**config.mk**
```make
export PLATFORM = asap7
export DESIGN_NAME = conv1d_stream
export DESIGN_NICKNAME = d
export VERILOG_FILES = /design/src/rtl/conv_pkg.sv /design/src/rtl/conv_mac.sv /design/src/rtl/conv1d_stream.sv
export SDC_FILE = /design/constraint.sdc
export NUM_CORES = 1
export LEC_CHECK = 0
export BUFFER_PORTS_ARGS = -buffer_cell BUFx2_ASAP7_75t_R
export CAP_MARGIN = 20
export CORE_AREA = 1 1 21.2 21.4
export CORNER = TC
export CTS_CLUSTER_SIZE = 25
export DETAILED_ROUTE_END_ITERATION = 6
export DIE_AREA = 0 0 22.2 22.4
export GPL_ROUTABILITY_DRIVEN = 1
export MAX_ROUTING_LAYER = M5
export SLEW_MARGIN = 20
export SYNTH_ARGS = -nofsm -noshare
export SYNTH_HDL_FRONTEND = slang
export SYNTH_SLANG_ARGS = --single-unit
```
**constraint.sdc**
```tcl
# times in ps, capacitances in fF
create_clock -name clk -period 970 [get_ports clk]
set_input_delay 97 -clock clk [delete_from_list [all_inputs] [get_ports clk]]
set_output_delay 97 -clock clk [all_outputs]
set_load 2 [all_outputs]
```
**src/rtl/conv_pkg.sv**
```systemverilog
// Shared types and helpers for the 1-D convolution engine.
package conv_pkg;

  localparam int CONV_WIDTH = 8;

  typedef enum logic [2:0] {
    S_LOAD_F,
    S_LOAD_X,
    S_COMPUTE,
    S_DRAIN,
    S_OUTPUT
  } conv_state_e;

  // Clamp a signed value into the w-bit two's complement range.
  function automatic logic signed [31:0] sat_w(input logic signed [31:0] v, input int w);
    logic signed [31:0] hi;
    logic signed [31:0] lo;
    hi = (32'sd1 <<< (w - 1)) - 32'sd1;
    lo = -(32'sd1 <<< (w - 1));
    if (v > hi) return hi;
    if (v < lo) return lo;
    return v;
  endfunction

endpackage

```
**src/rtl/conv_mac.sv**
```systemverilog
// Pipelined saturating MAC: saturated product register, then saturating accumulate.
module conv_mac
  import conv_pkg::*;
#(
  parameter int WIDTH   = CONV_WIDTH,
  parameter int RELU_EN = 1
) (
  input  logic                    clk,
  input  logic                    reset,
  input  logic                    in_vld,
  input  logic signed [WIDTH-1:0] x_in,
  input  logic signed [WIDTH-1:0] f_in,
  input  logic                    acc_clr,
  output logic signed [WIDTH-1:0] y
);

  logic signed [2*WIDTH-1:0] prod;
  logic signed [WIDTH:0]     sum;
  logic signed [WIDTH-1:0]   p_sat;
  logic signed [WIDTH-1:0]   p_reg;
  logic signed [WIDTH-1:0]   acc;
  logic signed [WIDTH-1:0]   acc_sat;
  logic                      p_vld;

  // Saturating each term keeps a clipped partial sum from wrapping on the next add.
  always_comb begin
    prod    = x_in * f_in;
    p_sat   = WIDTH'(sat_w(32'(prod), WIDTH));
    sum     = (WIDTH+1)'(acc) + (WIDTH+1)'(p_reg);
    acc_sat = WIDTH'(sat_w(32'(sum), WIDTH));
    y       = ((RELU_EN != 0) && (acc < 0)) ? '0 : acc;
  end

  always_ff @(posedge clk or negedge reset) begin
    if (!reset) begin
      p_vld <= 1'b0;
      p_reg <= '0;
      acc   <= '0;
    end else begin
      p_vld <= in_vld;
      if (in_vld) p_reg <= p_sat;
      if (acc_clr)    acc <= '0;
      else if (p_vld) acc <= acc_sat;
    end
  end

endmodule

```
**src/rtl/conv1d_stream.sv**
```systemverilog
// Streaming 1-D convolution: load filter, load input vector, emit one result per window.
// state     | meaning
// S_LOAD_F  | accept F_LEN filter taps
// S_LOAD_X  | accept X_LEN samples; f_valid at sample 0 reloads the filter
// S_COMPUTE | issue F_LEN tap reads for the current window
// S_DRAIN   | 2 cycles to flush read latency and product register
// S_OUTPUT  | hold y_valid/y_data until y_ready
module conv1d_stream
  import conv_pkg::*;
#(
  parameter int X_LEN   = 16,
  parameter int F_LEN   = 4,
  parameter int WIDTH   = CONV_WIDTH,
  parameter int STRIDE  = 1,
  parameter int RELU_EN = 1
) (
  input  logic                    clk,
  input  logic                    reset,
  input  logic signed [WIDTH-1:0] f_data,
  input  logic                    f_valid,
  output logic                    f_ready,
  input  logic signed [WIDTH-1:0] x_data,
  input  logic                    x_valid,
  output logic                    x_ready,
  output logic signed [WIDTH-1:0] y_data,
  output logic                    y_valid,
  input  logic                    y_ready
);

  localparam int XW = $clog2(X_LEN);
  localparam int FW = $clog2(F_LEN);

  conv_state_e state, state_nx;

  logic [FW-1:0] f_cnt;
  logic [FW-1:0] k_cnt;
  logic [XW-1:0] x_cnt;
  logic [XW-1:0] win;
  logic [XW-1:0] rd_addr;
  logic          drain_cnt;
  logic          rd_vld;
  logic          f_hs, x_hs, y_hs;
  logic          f_last, x_last, k_last, win_last;

  logic signed [WIDTH-1:0] x_mem [X_LEN];
  logic signed [WIDTH-1:0] f_mem [F_LEN];
  logic signed [WIDTH-1:0] x_rd;
  logic signed [WIDTH-1:0] f_rd;

  assign f_hs     = f_valid & f_ready;
  assign x_hs     = x_valid & x_ready;
  assign y_hs     = y_valid & y_ready;
  assign f_last   = (f_cnt == FW'(F_LEN - 1));
  assign x_last   = (x_cnt == XW'(X_LEN - 1));
  assign k_last   = (k_cnt == FW'(F_LEN - 1));
  assign win_last = (win == XW'(X_LEN - F_LEN));
  assign rd_addr  = win + XW'(k_cnt);

  always_ff @(posedge clk or negedge reset) begin
    if (!reset) state <= S_LOAD_F;
    else        state <= state_nx;
  end

  always_comb begin
    state_nx = state;
    f_ready  = 1'b0;
    x_ready  = 1'b0;
    y_valid  = 1'b0;
    unique case (state)
      S_LOAD_F: begin
        f_ready = 1'b1;
        if (f_valid && f_last) state_nx = S_LOAD_X;
      end
      S_LOAD_X: begin
        if (x_cnt == '0 && f_valid) begin
          state_nx = S_LOAD_F;
        end else begin
          x_ready = 1'b1;
          if (x_valid && x_last) state_nx = S_COMPUTE;
        end
      end
      S_COMPUTE: if (k_last) state_nx = S_DRAIN;
      S_DRAIN:   if (drain_cnt) state_nx = S_OUTPUT;
      S_OUTPUT: begin
        y_valid = 1'b1;
        if (y_ready) state_nx = win_last ? S_LOAD_X : S_COMPUTE;
      end
      default: state_nx = S_LOAD_F;
    endcase
  end

  always_ff @(posedge clk or negedge reset) begin
    if (!reset) begin
      f_cnt     <= '0;
      x_cnt     <= '0;
      k_cnt     <= '0;
      win       <= '0;
      drain_cnt <= 1'b0;
      rd_vld    <= 1'b0;
    end else begin
      rd_vld <= (state == S_COMPUTE);
      if (f_hs) f_cnt <= f_last ? '0 : f_cnt + 1'b1;
      if (x_hs) x_cnt <= x_last ? '0 : x_cnt + 1'b1;
      if (x_hs && x_last) win <= '0;
      if (state == S_COMPUTE) k_cnt <= k_last ? '0 : k_cnt + 1'b1;
      if (state == S_DRAIN) drain_cnt <= ~drain_cnt;
      if (y_hs) win <= win_last ? '0 : win + XW'(STRIDE);
    end
  end

  // Storage needs no reset; rd_vld qualifies everything read out of it.
  always_ff @(posedge clk) begin
    if (f_hs) f_mem[f_cnt] <= f_data;
    if (x_hs) x_mem[x_cnt] <= x_data;
    x_rd <= x_mem[rd_addr];
    f_rd <= f_mem[k_cnt];
  end

  conv_mac #(
    .WIDTH  (WIDTH),
    .RELU_EN(RELU_EN)
  ) u_mac (
    .clk    (clk),
    .reset  (reset),
    .in_vld (rd_vld),
    .x_in   (x_rd),
    .f_in   (f_rd),
    .acc_clr(y_hs),
    .y      (y_data)
  );

endmodule

```
==> results.py, run 1 <==
metrics = {
    "place": {
        "place.gp.congestion": 0.621,
        "hpwl_mm": 2.22,
        "portBuffers": 30,
    },
    "die": {
        "dieWidth_um": 22.2,
        "dieHeight_um": 22.4,
        "io_pins": 32,
        "initial_core_util_pct": 44.4,
        "core_um2": 408,
        "rows": 75,
        "dieArea_um2": 497,
    },
    "setup_path": {
        "worst-path-max-fanout": 15,
        "r2r_end": "u_mac.p_reg[0]",
        "arrival_ps": 859,
        "crit_type": "flip-flop to flip-flop",
        "rr_startpoint": "f_rd[0]",
        "r2r.worst_path.cells": 17,
        "rrSetupSlack_ps": 201,
        "cp-start-kind": "flip-flop",
        "crit_required_ps": 1061,
        "endpoint_kind": "flip-flop",
    },
    "route": {
        "vias": 11333,
        "drt-m2-wl_mm": 1.53,
        "via_per_inst": 7.26,
        "routed-wl-m4_um": 205,
        "top_layer": "M5",
        "drc": 0,
        "wire_per_inst_um": 2.12,
        "m3WireLength_mm": 1.53,
        "drt-pass1-iter-count": 4,
        "antenna_left": 0,
        "drtIter0Drc": 241,
        "drt-total-wl_mm": 3.32,
    },
    "synth": {
        "postSynthCellCount": 1384,
        "ys_warn_count": 1,
        "yosys_register_bits": 210,
        "synth_top_area_share_pct": 28.3,
        "synth_seq_area_share_pct": 35.5,
        "avgSynthCellArea_um2": 0.131,
        "synth_cell_types": 52,
        "yosysTopAreaCell": "DFFHQNx1",
        "synth_area_um2": 181,
        "synth_area_leaders": "DFFHQNx1 28%, OA21x2 8.5%, NAND2x1 8.3%",
        "synthFlopType": "DFFHQNx1",
        "synthArstFlopShare_pct": 16.2,
    },
    "grt": {
        "grt_max_degree": 77,
        "first_global_vias": 10349,
        "grt_use_total_pct": 10.6,
        "grt_overflow": 0,
        "grt_pass1_wl_mm": 5.36,
    },
    "timing": {
        "fin_tns_setup_ps": 0,
        "tightest_slew_ps": 212,
        "post-route-period-util_pct": 79.3,
        "setup_violations": 0,
        "period_minus_slack_ps": 769,
        "finalHoldViolCount": 0,
        "fmax_ghz": 1.30,
        "rsz0062_at_grt": "no",
        "slew_violations": 0,
        "fin_worst_skew_ps": 8.56,
        "max-slew-margin-rel_pct": 33.7,
    },
    "cells_and_area": {
        "final_common_cell": "DFFHQNx1",
        "top_regs": "x_mem (128), f_mem (32)",
        "area_delta_synth_final_pct": 4.65,
        "largest_reg_flops": 128,
        "diodes": 0,
        "nets": 1466,
        "regMostFlops": "x_mem",
        "final_core_util_pct": 46.5,
        "layout_common_cells": "176 x DFFHQNx1, 171 x NAND2x1, 151 x OA21x2",
        "drive_gt1_share_pct": 33.2,
    },
    "clock_network": {
        "clk_pin_slew_ps": 16,
        "insertion_delay_ps": 103,
        "holdBufCountCts": 0,
        "cts.sinks": 210,
        "cts_setup_buffers": 0,
        "clockBufferDepth": 3,
        "post_cts_resized": 0,
        "cts-htree-levels": 1,
        "clockRootBuffer": "BUFx4",
        "cts_buffers": 27,
        "cts_tree": "done",
    },
    "flow_run": {
        "cap_violations": 0,
    },
    "hold_path": {
        "hold_class": "input port to asynchronous set/reset pin",
    },
    "status": {
        "outcome": "complete, no violations",
    },
}
[worst max-delay path, stage by stage, from the launching register on]
cell and delay, ps:
DFFHQNx1 102, OR2x2 41, XNOR2x2 37, FAx1 64, XOR2x2 47, FAx1 59
OR3x1 45, FAx1 36, FAx1 41, MAJx2 40, MAJx2 31, MAJx2 30
OAI21x1 19, AO21x1 23, XNOR2x2 36, OR5x1 37, OA21x2 33, AO22x2 30
[through the flow]
step / area, um2 / instances / hold WS (ps) / setup WS (ps)
after floorplan: 183 / 1417 / 59.9 / 250
after global placement: 183 / 1515 / 64.8 / 218
after detailed placement: 183 / 1515 / 64.8 / 205
after CTS: 189 / 1562 / 15.1 / 196
after global routing: 189 / 1562 / 11.5 / 167
final: 189 / 1562 / 18.4 / 201
[routing by layer]
metal  GRT usage (%)  vias to the layer above
M1                 -                     4429
M2              21.9                     6473
M3              15.3                      379
M4              1.68                       52
M5              1.12                        0
M6                 -                        0
M7                 -                        -
[how the worst max path moves through the flow]
stage / start / to / slack, ps / depth (start not counted)
2_1_floorplan: f_rd[0] / u_mac.p_reg[0] / 250 / 18
3_3_place_gp: f_rd[3] / u_mac.p_reg[0] / 218 / 18
3_5_place_dp: f_rd[3] / u_mac.p_reg[1] / 205 / 18
4_1_cts: f_rd[3] / u_mac.p_reg[5] / 196 / 18
5_1_grt: x_rd[7] / u_mac.p_reg[4] / 167 / 16
6_report: f_rd[0] / u_mac.p_reg[0] / 201 / 17
[cell type report]
| class | instances | area, um2 |
|---|---|---|
| flip-flops and latches | 210 | 64.2 |
| well taps | 150 | 4.37 |
| clock inverters | 3 | 0.321 |
| multi-input cells | 953 | 104 |
| tie cells | 35 | 1.53 |
| fillers | 2067 | 218 |
| repair buffers | 34 | 2.54 |
| clock buffers | 44 | 6.65 |
| inverters | 133 | 5.88 |
[cells in the mapped netlist (2+ instances only)]
cell type / instances
AND2x2: 66
AND3x1: 16
AND4x1: 8
AO21x1: 113
AO221x1: 2
AO22x2: 7
AOI211x1: 34
AOI21x1: 3
BUFx2: 74
BUFx3: 6
BUFx6f: 5
DFFASRHQNx1: 34
DFFHQNx1: 176
FAx1: 51
INVx1: 131
MAJx2: 14
NAND2x1: 171
NAND3x1: 2
NOR2x1: 92
NOR2x2: 2
NOR3x1: 2
OA211x2: 41
OA21x2: 151
OAI21x1: 31
OAI22x1: 2
OR2x2: 40
OR3x1: 22
OR4x1: 5
OR5x1: 4
XNOR2x1: 4
XNOR2x2: 38
XOR2x2: 17
[kinds of logic (layout without fill, tap and decap cells)]
kind of cell | after synthesis | in the layout | synth area share (%)
compound gates | 394 | 394 | 23.9
xor+xnor | 59 | 59 | 5.26
fa+ha+maj | 65 | 65 | 6.76
buf+inv | 219 | 214 | 7.06
flops | 210 | 210 | 35.5
other cells | 2 | 35 | 0.0483
simple gates | 435 | 435 | 21.5
Power of run 1 is left out: the tool's default activity adds up to more than one toggle a clock period on the data nets, which glitch-free logic cannot reach.
==> run 2, diff against run 1 <==
--- a/config.mk
+++ b/config.mk
@@ -5,13 +5,14 @@
 export SDC_FILE = /design/constraint.sdc
 export NUM_CORES = 1
 export LEC_CHECK = 0
+export ABC_AREA = 1
 export BUFFER_PORTS_ARGS = -buffer_cell BUFx2_ASAP7_75t_R
 export CAP_MARGIN = 20
-export CORE_AREA = 1 1 21.2 21.4
+export CORE_AREA = 1 1 21 21.2
 export CORNER = TC
 export CTS_CLUSTER_SIZE = 25
 export DETAILED_ROUTE_END_ITERATION = 6
-export DIE_AREA = 0 0 22.2 22.4
+export DIE_AREA = 0 0 22 22.2
 export GPL_ROUTABILITY_DRIVEN = 1
 export MAX_ROUTING_LAYER = M5
 export SLEW_MARGIN = 20
==> constraint.sdc (replaced) <==
# times in ps, capacitances in fF
create_clock -name clk -period 760 [get_ports clk]
set_input_delay 76 -clock clk [delete_from_list [all_inputs] [get_ports clk]]
set_output_delay 76 -clock clk [all_outputs]
set_load 2 [all_outputs]
==> results.py, run 2 <==
metrics = {
    "timing": {
        "setup_violations": 0,
        "fin_worst_skew_ps": 9.98,
        "post-route-period-util_pct": 91.4,
        "finalWorstSetupSlack_ps": 65.6,
        "timing.hold.ws_ps": 4.39,
        "fin_tns_setup_ps": 0,
        "tightest_slew_ps": 203,
        "fmax_ghz": 1.44,
        "finalHoldViolCount": 0,
        "max-slew-margin-rel_pct": 36.5,
        "period_minus_slack_ps": 694,
        "rsz0062_at_grt": "no",
        "slew_violations": 0,
    },
    "synth": {
        "synth_area_leaders": "DFFHQNx1 29%, AO21x1 13%, NOR2x1 12%",
        "synthTopCellsByCount": "268 x AO21x1, 238 x NOR2x1, 176 x DFFHQNx1",
        "avgSynthCellArea_um2": 0.127,
        "synthArstFlopShare_pct": 16.2,
        "ys_warn_count": 1,
        "synthFlopType": "DFFHQNx1",
        "yosysTopAreaCell": "DFFHQNx1",
        "postSynthCellCount": 1395,
        "synth_top_area_share_pct": 29.1,
        "synth_seq_area_share_pct": 36.4,
        "synth_most_common_cell": "AO21x1",
        "yosys_register_bits": 210,
        "synth_area_um2": 177,
        "synth_cell_types": 40,
    },
    "die": {
        "initial_core_util_pct": 44.3,
        "dieHeight_um": 22.2,
        "core_um2": 398,
        "io_pins": 32,
        "rows": 74,
        "dieArea_um2": 488,
        "dieWidth_um": 22,
    },
    "setup_path": {
        "worst-path-max-fanout": 9,
        "rrSetupSlack_ps": 66,
        "arrival_ps": 774,
        "cp-start-kind": "flip-flop",
        "crit_required_ps": 840,
        "endpoint_kind": "flip-flop",
        "crit_type": "flip-flop to flip-flop",
    },
    "route": {
        "drc": 0,
        "drt-total-wl_mm": 3.30,
        "vias": 11063,
        "antenna_left": 0,
        "drtIter0Drc": 305,
        "drt-pass1-iter-count": 4,
        "via_per_inst": 7.02,
        "wire_per_inst_um": 2.09,
    },
    "cells_and_area": {
        "regMostFlops": "x_mem",
        "diodes": 0,
        "area_delta_synth_final_pct": 4.91,
        "drive_gt1_share_pct": 16.7,
        "largest_reg_flops": 128,
        "top_regs": "x_mem (128), f_mem (32)",
        "fill_cells": 2031,
        "final_common_cell": "AO21x1",
        "fin_area_um2": 185,
        "layout_common_cells": "268 x AO21x1, 238 x NOR2x1, 176 x DFFHQNx1",
        "nets": 1483,
    },
    "grt": {
        "grt_overflow": 0,
        "grt_pass1_wl_mm": 5.29,
        "first_global_vias": 10345,
        "grt_max_degree": 65,
        "grt_use_total_pct": 10.8,
    },
    "clock_network": {
        "post_cts_resized": 0,
        "cts.sinks": 210,
        "clk_pin_slew_ps": 15,
        "clockBufferDepth": 3,
        "clockRootBuffer": "BUFx4",
        "cts_buffers": 26,
        "cts_tree": "done",
        "cts_setup_buffers": 0,
        "insertion_delay_ps": 102,
        "cts-htree-levels": 1,
    },
    "place": {
        "dpl_worst_slack_ps": 57.7,
        "hpwl_mm": 2.25,
        "portBuffers": 30,
        "place.gp.congestion": 0.568,
        "post_dp_cell_area_um2": 178,
    },
    "flow_run": {
        "cap_violations": 0,
    },
    "hold_path": {
        "hold_class": "input port to flip-flop",
    },
    "status": {
        "outcome": "complete, no violations",
    },
}
## run 2: what timing repair did
| item | CTS | global route |
|---|---|---|
| hold buffers | 1 | 6 |
| endpoints found under the hold margin | 2 | 17 |
| endpoints found under the setup margin | 0 | 0 |
## run 2: layout make-up
cell class	instances	area (um2)	share of cell area, %
Multi-Input combinational cell	947	98.9	53.4
Sequential cell	210	64.2	34.7
Inverter	147	6.58	3.55
Clock buffer	44	6.39	3.45
Tap cell	148	4.32	2.33
Timing Repair Buffer	44	3.31	1.79
Tie cell	35	1.53	0.827
## run 2: worst max-delay path, stage by stage, from the launching register on
cell	delay, ps
DFFHQNx1	98
INVx1	37
AO21x1	55
OA21x2	34
FAx1	41
INVx1	19
FAx1	40
INVx1	19
FAx1	58
NOR2x1	31
INVx1	13
OA211x2	28
NOR2x1	15
AOI21x1	19
NOR2x1	12
OA22x2	27
XOR2x2	38
NAND3x1	12
AOI21x1	40
OAI21x1	21
AOI21x1	14
## run 2: worst paths after layout
kind,depth (start not counted),to,start
worst max-delay path,20,u_mac.p_reg[2],x_rd[7]
worst min-delay path,2,f_mem[1][5],f_data[5]
worst min register to register,2,f_mem[0][2],f_mem[0][2]
min in group asynchronous,1,u_mac.p_reg[7],reset
worst max register to register,20,u_mac.p_reg[2],x_rd[7]
max in group asynchronous,1,x_cnt[2],reset
## run 2: metrics by stage
stage | std cells | util [%]
2_1_floorplan | 1428 | -
3_3_place_gp | 1524 | 44.8
3_5_place_dp | 1524 | 44.8
4_1_cts | 1569 | 46.4
5_1_grt | 1575 | 46.5
6_report | 1575 | 46.5
## run 2: cell families after synthesis
| logic type | count (synthesis) | share of synthesized area, % |
|---|---|---|
| compound gates | 428 | 23.9 |
| simple gates | 415 | 21.4 |
| buf+inv | 236 | 7.56 |
| flops | 210 | 36.4 |
| xor+xnor | 52 | 4.74 |
| fa+ha+maj | 52 | 5.97 |
| other cells | 2 | 0.0495 |
## run 2: layer usage
layer	vias up	wire (um)	GRT usage, %
M7	-	0	-
M6	0	0	-
M5	0	65	1.42
M4	58	209	1.26
M3	425	1620	17.1
M2	6169	1400	20.6
M1	4411	-	-
Power of run 2 is left out for the same reason.
==> run 3, diff against run 2 <==
--- a/config.mk
+++ b/config.mk
@@ -6,10 +6,11 @@
 export NUM_CORES = 1
 export LEC_CHECK = 0
 export ABC_AREA = 1
-export BUFFER_PORTS_ARGS = -buffer_cell BUFx2_ASAP7_75t_R
+export BUFFER_PORTS_ARGS = -buffer_cell BUFx3_ASAP7_75t_R
 export CAP_MARGIN = 20
 export CORE_AREA = 1 1 21 21.2
 export CORNER = TC
+export CTS_BUF_LIST = BUFx8_ASAP7_75t_R
 export CTS_CLUSTER_SIZE = 25
 export DETAILED_ROUTE_END_ITERATION = 6
 export DIE_AREA = 0 0 22 22.2
==> results.py, run 3 (same netlist as run 2, synthesis figures left out) <==
metrics = {
    "cells_and_area": {
        "fill_cells": 2035,
        "area_delta_synth_final_pct": 5.17,
        "diodes": 0,
        "multi_input_area_um2": 98.9,
        "final_common_cell": "AO21x1",
        "regMostFlops": "x_mem",
        "nets": 1478,
        "register_area_um2": 64.2,
        "top_regs": "x_mem (128), f_mem (32)",
        "layout_common_cells": "268 x AO21x1, 238 x NOR2x1, 176 x DFFHQNx1",
        "largest_reg_flops": 128,
        "drive_gt1_share_pct": 15.8,
    },
    "die": {
        "rows": 74,
        "dieHeight_um": 22.2,
        "initial_core_util_pct": 44.3,
        "core_um2": 398,
        "dieArea_um2": 488,
        "dieWidth_um": 22,
        "io_pins": 32,
    },
    "place": {
        "portBuffers": 30,
        "hpwl_mm": 2.27,
        "place.gp.congestion": 0.571,
    },
    "clock_network": {
        "insertion_delay_ps": 87,
        "cts_tree": "done",
        "clockBufferDepth": 3,
        "clockRootBuffer": "BUFx8",
        "cts.sinks": 210,
        "holdBufCountCts": 0,
        "cts_setup_buffers": 0,
        "cts_buffers": 28,
        "cts-htree-levels": 1,
        "clk_pin_slew_ps": 15,
        "post_cts_resized": 0,
    },
    "flow_run": {
        "cap_violations": 0,
    },
    "route": {
        "antenna_left": 0,
        "drt-pass1-iter-count": 3,
        "vias": 11119,
        "drc": 0,
        "m3WireLength_mm": 1.63,
        "wire_per_inst_um": 2.10,
        "drt-total-wl_mm": 3.30,
        "routed-wl-m4_um": 187,
        "via_per_inst": 7.06,
        "drtIter0Drc": 183,
        "drt-m2-wl_mm": 1.40,
    },
    "grt": {
        "first_global_vias": 10333,
        "grt_overflow": 0,
        "grt_max_degree": 65,
        "grt_use_total_pct": 10.8,
        "grt_pass1_wl_mm": 5.26,
    },
    "timing": {
        "post-route-period-util_pct": 91.9,
        "fin_worst_skew_ps": 7.39,
        "slew_violations": 0,
        "max-slew-margin-rel_pct": 32.2,
        "fmax_ghz": 1.43,
        "rsz0062_at_grt": "no",
        "period_minus_slack_ps": 698,
        "finalHoldViolCount": 0,
        "tightest_slew_ps": 217,
        "setup_violations": 0,
        "fin_tns_setup_ps": 0,
    },
    "setup_path": {
        "r2r.worst_path.cells": 20,
        "r2r_end": "u_mac.p_reg[5]",
        "worst-path-max-fanout": 9,
        "endpoint_kind": "flip-flop",
        "crit_required_ps": 824,
        "rr_startpoint": "x_rd[7]",
        "rrSetupSlack_ps": 62,
        "cp-startpoint": "x_rd[7]",
        "crit_type": "flip-flop to flip-flop",
        "arrival_ps": 762,
        "cp-start-kind": "flip-flop",
    },
    "hold_path": {
        "hold_class": "input port to asynchronous set/reset pin",
    },
    "status": {
        "outcome": "complete, no violations",
    },
}
-- run 3: cell types whose count changed in the layout (fill, tap and decap cells not counted), sizes merged --
cell	change
BUF	-19
CKINVDC	+1
INV	+17
-- run 3: how the worst max path moves through the flow --
| stage | end | slack, ps | cells past startpoint |
|---|---|---|---|
| 2_1_floorplan | u_mac.p_reg[0] | 112 | 21 |
| 3_3_place_gp | u_mac.p_reg[1] | 64 | 20 |
| 3_5_place_dp | u_mac.p_reg[2] | 55 | 20 |
| 4_1_cts | u_mac.p_reg[5] | 57 | 20 |
| 5_1_grt | u_mac.p_reg[4] | 26 | 20 |
| 6_report | u_mac.p_reg[5] | 62 | 20 |
-- run 3: layout make-up --
type	count	area share, %
inverter	147	3.54
tie	35	0.825
clock inverter	18	0.707
tap	148	2.32
timing repair buffer	37	1.74
sequential	210	34.6
clock buffer	32	3.02
multi-input combinational	947	53.3
-- run 3: worst max-delay path, cell delays in order, from the launching register on --
cell	delay (ps)
DFFHQNx1	98
INVx1	37
AO21x1	56
OA21x2	34
FAx1	41
INVx1	19
FAx1	41
INVx1	19
FAx1	57
NOR2x1	31
INVx1	13
OA211x2	28
NOR2x1	15
AOI21x1	19
NOR2x1	12
OA22x2	27
XOR2x2	38
NAND3x1	12
AOI21x1	40
OAI21x1	19
AOI21x1	15
-- run 3: per-stage QoR --
stage          utilization [%]  hold WS (ps)  cell area [um2]  worst slack (ps)  cells
6_report                  46.6          9.17              186              61.6   1574
5_1_grt                   46.6          6.59              186              26.0   1574
4_1_cts                   46.6          6.61              186              57.1   1574
3_5_place_dp              44.9          65.2              179              54.7   1524
3_3_place_gp              44.9          65.5              179              64.0   1524
2_1_floorplan                -          54.8              178               112   1428
-- run 3: per-layer routing --
metal  share of wire (%)  global-route usage, %  up-vias
M1                     -                      -     4406
M6                     0                      -        0
M4                   5.7                   1.39       62
M2                    43                   20.1     6251
M7                     0                      -        -
M5                   2.4                   1.47        0
M3                    49                   17.2      400
Power of run 3 is left out for the same reason.
